`config.mk`:
```
export PLATFORM = ihp-sg13g2
export DESIGN_NAME = rd_lane_dispatch
export DESIGN_NICKNAME = d
export VERILOG_FILES = /design/src/rtl/rd_lane_dispatch.sv
export SDC_FILE = /design/constraint.sdc
export NUM_CORES = 1
export LEC_CHECK = 0
export BUFFER_PORTS_ARGS = -buffer_cell sg13g2_buf_1
export CELL_PAD_IN_SITES_DETAIL_PLACEMENT = 0
export CELL_PAD_IN_SITES_GLOBAL_PLACEMENT = 1
export CORE_UTILIZATION = 30
export CTS_CLUSTER_DIAMETER = 150
export DETAILED_ROUTE_END_ITERATION = 6
export PLACE_DENSITY_LB_ADDON = 0.1
export SLEW_MARGIN = 20
export SYNTH_ARGS = -nofsm -noshare
export SYNTH_HDL_FRONTEND = slang
export SYNTH_SLANG_ARGS = --single-unit
```
`constraint.sdc`:
```
create_clock -name i_rd_clk -period 2.9 [get_ports i_rd_clk]
set_input_delay 0.435 -clock i_rd_clk [delete_from_list [all_inputs] [get_ports i_rd_clk]]
set_output_delay 0.435 -clock i_rd_clk [all_outputs]
set_load 0.005 [all_outputs]
```
`src/rtl/rd_lane_dispatch.sv`:
```
// rtl/rd_lane_dispatch.sv - read-domain FIFO-to-lane round-robin dispatcher
//
// Pops words from the async FIFO read port into a small local buffer and hands
// each word to exactly one consumer lane over a valid/ready handshake. Lane
// choice is round-robin, skipping lanes that are not ready at load time.
//
// Optional feature macro: RD_DISPATCH_PERF_EN (transfer/stall counters).
//
// Ports:
//   i_rd_clk, i_rd_rstn  clock, asynchronous active-low reset
//   i_flush              synchronous clear of buffer, output stage, RR pointer
//   i_fifo_*/o_fifo_rd_en FIFO read port (data/valid same cycle as rd_en)
//   o_lane_vld/o_lane_data/i_lane_rdy  one-hot lane handshake, shared data bus
//   o_level              local buffer occupancy 0..BUF_DEPTH
//   o_xfer_cnt/o_stall_cnt  performance counters (zero when feature is off)
module rd_lane_dispatch #(
    parameter int WIDTH     = 8,
    parameter int N_READERS = 2,
    parameter int BUF_DEPTH = 4
) (
    input  logic                        i_rd_clk,
    input  logic                        i_rd_rstn,
    input  logic                        i_flush,
    input  logic                        i_fifo_empty,
    input  logic                        i_fifo_valid,
    input  logic [WIDTH-1:0]            i_fifo_data,
    output logic                        o_fifo_rd_en,
    output logic [N_READERS-1:0]        o_lane_vld,
    output logic [WIDTH-1:0]            o_lane_data,
    input  logic [N_READERS-1:0]        i_lane_rdy,
    output logic [$clog2(BUF_DEPTH):0]  o_level,
    output logic [31:0]                 o_xfer_cnt,
    output logic [31:0]                 o_stall_cnt
);
    localparam int PTR_W = $clog2(BUF_DEPTH);
    localparam int LVL_W = PTR_W + 1;
    localparam int TGT_W = (N_READERS > 1) ? $clog2(N_READERS) : 1;

    logic [WIDTH-1:0]     mem_q [BUF_DEPTH];
    logic [PTR_W-1:0]     wr_ptr_q, wr_ptr_d, rd_ptr_q, rd_ptr_d;
    logic [LVL_W-1:0]     level_q, level_d;
    logic [N_READERS-1:0] vld_q, vld_d;
    logic [WIDTH-1:0]     data_q, data_d;
    logic [TGT_W-1:0]     tgt_q, tgt_d, rr_q, rr_d, rr_eff, sel;
    logic                 vld_any, xfer, stage_free, accept, push, pop, found;

    // Gated by reset so the FIFO never sees a pop while this block is held.
    assign o_fifo_rd_en = i_rd_rstn && !i_fifo_empty && !i_flush
                        && (level_q < LVL_W'(BUF_DEPTH));
    assign accept     = o_fifo_rd_en && i_fifo_valid;
    assign vld_any    = |vld_q;
    assign xfer       = vld_any && i_lane_rdy[tgt_q];
    assign stage_free = !vld_any || xfer;

    // A transfer completing this cycle advances the pointer before the next
    // load picks its lane, so back-to-back words rotate across lanes.
    assign rr_eff = !xfer ? rr_q :
                    (tgt_q == TGT_W'(N_READERS - 1)) ? '0 : tgt_q + TGT_W'(1);

    always_comb begin
        sel   = rr_eff;
        found = 1'b0;
        for (int i = 0; i < N_READERS; i++) begin
            int idx;
            idx = int'(rr_eff) + i;
            if (idx >= N_READERS) idx = idx - N_READERS;
            if (!found && i_lane_rdy[idx]) begin
                sel   = TGT_W'(idx);
                found = 1'b1;
            end
        end
    end

    always_comb begin
        vld_d    = vld_q;
        data_d   = data_q;
        tgt_d    = tgt_q;
        rr_d     = xfer ? rr_eff : rr_q;
        rd_ptr_d = rd_ptr_q;
        wr_ptr_d = wr_ptr_q;
        level_d  = level_q;
        pop      = 1'b0;
        push     = 1'b0;

        if (stage_free) begin
            if (level_q != '0) begin
                pop    = 1'b1;
                data_d = mem_q[rd_ptr_q];
                tgt_d  = sel;
                vld_d  = '0;
                vld_d[sel] = 1'b1;
            end else if (accept) begin
                data_d = i_fifo_data;
                tgt_d  = sel;
                vld_d  = '0;
                vld_d[sel] = 1'b1;
            end else begin
                vld_d = '0;
            end
        end

        // Only a word that did not bypass straight into the stage is buffered.
        push = accept && !(stage_free && level_q == '0);

        if (push) wr_ptr_d = wr_ptr_q + PTR_W'(1);
        if (pop)  rd_ptr_d = rd_ptr_q + PTR_W'(1);
        if (push && !pop)      level_d = level_q + LVL_W'(1);
        else if (pop && !push) level_d = level_q - LVL_W'(1);

        if (i_flush) begin
            vld_d    = '0;
            data_d   = '0;
            tgt_d    = '0;
            rr_d     = '0;
            rd_ptr_d = '0;
            wr_ptr_d = '0;
            level_d  = '0;
        end
    end

    always_ff @(posedge i_rd_clk or negedge i_rd_rstn) begin
        if (!i_rd_rstn) begin
            vld_q    <= '0;
            data_q   <= '0;
            tgt_q    <= '0;
            rr_q     <= '0;
            rd_ptr_q <= '0;
            wr_ptr_q <= '0;
            level_q  <= '0;
        end else begin
            vld_q    <= vld_d;
            data_q   <= data_d;
            tgt_q    <= tgt_d;
            rr_q     <= rr_d;
            rd_ptr_q <= rd_ptr_d;
            wr_ptr_q <= wr_ptr_d;
            level_q  <= level_d;
        end
    end

    // Storage array carries no reset; occupancy is tracked by the pointers.
    always_ff @(posedge i_rd_clk) begin
        if (push) mem_q[wr_ptr_q] <= i_fifo_data;
    end

    assign o_lane_vld  = vld_q;
    assign o_lane_data = data_q;
    assign o_level     = level_q;

`ifdef RD_DISPATCH_PERF_EN
    logic [31:0] xfer_cnt_q, stall_cnt_q;

    always_ff @(posedge i_rd_clk or negedge i_rd_rstn) begin
        if (!i_rd_rstn) begin
            xfer_cnt_q  <= '0;
            stall_cnt_q <= '0;
        end else if (i_flush) begin
            xfer_cnt_q  <= '0;
            stall_cnt_q <= '0;
        end else begin
            if (xfer)                     xfer_cnt_q  <= xfer_cnt_q + 32'd1;
            if (vld_any && !i_lane_rdy[tgt_q]) stall_cnt_q <= stall_cnt_q + 32'd1;
        end
    end

    assign o_xfer_cnt  = xfer_cnt_q;
    assign o_stall_cnt = stall_cnt_q;
`else
    assign o_xfer_cnt  = 32'd0;
    assign o_stall_cnt = 32'd0;
`endif

endmodule

```
==> results.txt <==
* Detailed-route wire length: 9379 um
- Req. time, crit path: just over 3 ns
- Maximum clock path buffer count: 2
* Hold Path Cell Cnt: 1
- Pin count of the biggest net entering global routing: 9
* Depth of the worst register-to-register path: 6
* Number of DRC violations after detailed routing: 0
- In this run the worst path has a maximum fanout of 8.
- Number of distinct library cells after synthesis: 29
- Number of buffers created by CTS: 9
- At the later pin of the worst-skew pair, clock insertion delay measures 0.23 ns.
- STA classifies the critical path endpoint as a register.
- Synthesis Warnings: 1
* Share of cells above drive strength 1: 0.03003
- Final-report hold violation count: 0
* Main combinational cell family by area after synthesis: multiplexers
- Worst path arrival time: between 1.5 and 2 ns
* TritonCTS clock tree: built
* CP startpoint kind: input port
- The number of setup buffers added after CTS is 0.
- Static timing analysis puts the maximum clock frequency at 571.1 MHz.
* Area used by sequential logic in the layout: 2498 um2
- Worst r2r dst: mem_q[2][7]
* Worst reg2reg startpoint: o_level[2]
- Clock skew on the completed layout was measured at 0.006179 ns.
* Core region area: 15930 um2
* Number of antenna violations at the first check in global routing: 0
- Antenna cell count: 0
* Placed Instance Area: 5325 um2
- The first global-routing pass estimated 13930 um of wire.
- For this run, the total global-route usage over all layers was measured as 0.04843.
- After detailed routing, the average wire length per cell comes to 28.17 um.
- Measured against its own limit, the worst slew margin works out to 0.7047.
- The H-tree generated during clock tree synthesis spans 3 levels.
- Final weighted congestion of routability-driven global placement: 0.4737
- Combined area of all synthesized cells: 4946 um2
- In this run the clock root is driven by a buf_4.
- Leaving out fill and tap cells, the most frequent cells in the layout are 64 x tielo, 51 x dfrbpq_1, 42 x mux2_1, 39 x buf_1, 32 x tiehi.
* Number of instances resized during post-cts repair: 0
- Slack of the worst reg-to-reg path: 1.21 ns
- For this run, the post-layout net count is about 350.
* Fraction of synthesized area in multiplexers: 0.2157
- Tapcells: 0
- Setup-failing EPs final: 0
* Status: completed
- Of the available clock period, the critical path in the final layout requires 0.6038.
- The share of the Yosys chip area taken by registers is 0.5051.
* Number of standard-cell rows in the floorplan: 33
- Final Max Slew Viols: 0
* Setup TNS after final layout: 0 ns
- After clock tree synthesis, the clock-pin slew on the worst setup and hold paths is 0.05 ns.
- Once detail routing completed, the nets flagged for antenna violations numbered 0.
- Of the total synthesized cell area, the portion taken by XOR and XNOR cells is 0.008804.
* Critical path class: input port to register
* Minimum period implied by the final worst setup slack: 1.751 ns
- Worst ir drop on vdd: 1.507 mV
* Area enclosed by the die boundary: ~27000 um2
- Detailed routing inserted a total of 1670 vias.
- Timing analysis after detailed placement gives a worst setup slack of ~0.83 ns.
* First-pass iteration count of the detailed router: 4
- Maximum capacitance violations: 0
- Power per Cell Area: roughly 280 nW/um2
* Lkg Pwr: 0.6650 uW
- Vertical die dimension: 163.4 um
* Buffers added on ports: 28
- GRT Residual Overflow: 0
* Sinks on the clock net: 51
- Min-Delay Startpoint: o_lane_data[2]
- Buffers inserted to repair hold after CTS numbered 0.
* Area added between synthesis and finish: 10.86%
* Area of combinational cells with multiple inputs: around 1800 um2
- Avg Inst Size Synth: 18.95 um2
- The share of the synthesized area in compound gates (AO/OA/AOI/OAI) was 0.06199.
- The worst hold path belongs to the class register to register.
- At the pin with the least slew margin, the transition time is roughly 0.74 ns.
- Number of fill cells: 1042
* HPWL after DPL: 7206 um
* Violation count after the first detailed-route iteration: 66
- Of the total synthesized cell area, the portion taken by AND, OR, NAND and NOR gates is 0.08034.
* Number of global-route vias before repair: approximately 1900
* Metal2 Routed Length: 4895 um
- End point of the most critical hold path: o_lane_data[2]
* Metal3 routed wirelength: between 4000 and 5000 um
* Predominant post-synthesis flop cell: dfrbpq_1
- The initial utilization of the core area, before any placement, comes to 0.3105.
- The die is around 160 um wide.
* Register bit total from synthesis: 51
- Setup slack closes at 1.149 ns.
- Metal4 Wirelength: approximately 7 um
* Leading cell type in the layout, fill and taps excluded: tielo
* Cells after synthesis: roughly 260
- Unrepaired setup endpoints after global routing: false
- The finished cells cover 5483 um2.
- Pin placement for this block handled 93 I/O pins.
- Mean number of vias per cell: ~5
- The number of max-fanout violations in the final report came to 0.
==> power by group <==
part	switching, uW	total (uW)	internal, uW
Sequential	25.3	1060	1030
Combinational	74.9	176	101
Clock	163	283	120
Total	263	1520	1250
==> Yosys cell counts (all sizes together), types with 3 or more instances <==
master / n / area [um2]
o21ai: 3 / 27.22
mux4: 8 / 304.8
nand3: 5 / 45.36
dfrbpq: 51 / 2498
nor3: 3 / 27.22
a21o: 11 / 139.7
a21oi: 12 / 114.3
buf: 75 / 586.1
mux2: 42 / 762.0
and2: 8 / 72.58
inv: 6 / 32.66
nor2: 18 / 130.6
==> worst max-delay path: stages <==
cell and delay (ns):
buf_1 0.18, nand4_1 0.16, buf_1 0.18, a21oi_2 0.13, nand3_1 0.53, mux2_1 0.24
==> cell families after synthesis <==
family,after synthesis
AOI/OAI and AO/OA,28
muxes,50
buffers and inverters,81
other,2
and+or+nand+nor,46
DFF,51
xor gates and xnor gates,3
==> worst max path at each step <==
stage	startpoint	to	slack [ns]	depth (start not counted)
4_1_cts	i_rd_rstn	mem_q[2][7]	1.08	6
6_report	i_rd_rstn	mem_q[2][7]	1.15	6
2_1_floorplan	i_lane_rdy[0]	mem_q[0][0]	1.57	7
5_1_grt	o_level[2]	mem_q[2][7]	0.99	6
3_3_place_gp	i_rd_rstn	mem_q[2][7]	0.88	6
3_5_place_dp	i_rd_rstn	mem_q[2][7]	0.83	6
==> stage by stage <==
stage | utilization | cells | hold WS (ns) | total power (uW)
global placement | 0.3344 | 319 | 0.2987 | 1247
finish | 0.3443 | 333 | 0.3099 | 1515
global route | 0.3443 | 333 | 0.3333 | 1582
CTS | 0.3443 | 333 | 0.3152 | 1528
floorplan | - | 355 | 0.2987 | 1214
detailed placement | 0.3344 | 319 | 0.3013 | 1246
==> flip-flops by register name, summed over array words and instances, names as in the netlist <==
register,flops
mem_q,32
o_lane_data,8
o_level,3
o_lane_vld,2
rd_ptr_q,2
wr_ptr_q,2
rr_q,1
tgt_q,1
==> area by class of cell <==
type | instances | area share
flip-flops and latches | 51 | 0.4557
multi-input cells | 127 | 0.3309
tie cells | 96 | 0.1271
inverters | 6 | 0.005956
repair buffers | 39 | 0.05162
clock inverters | 5 | 0.004964
clock buffers | 9 | 0.02383
==> routing by layer <==
layer,track usage,part of all wire
Metal4,0,0.00075
Metal3,0.08230,0.48
Metal5,0,0
Metal2,0.1145,0.52
Note: power is estimated with default switching activity, not from simulation.
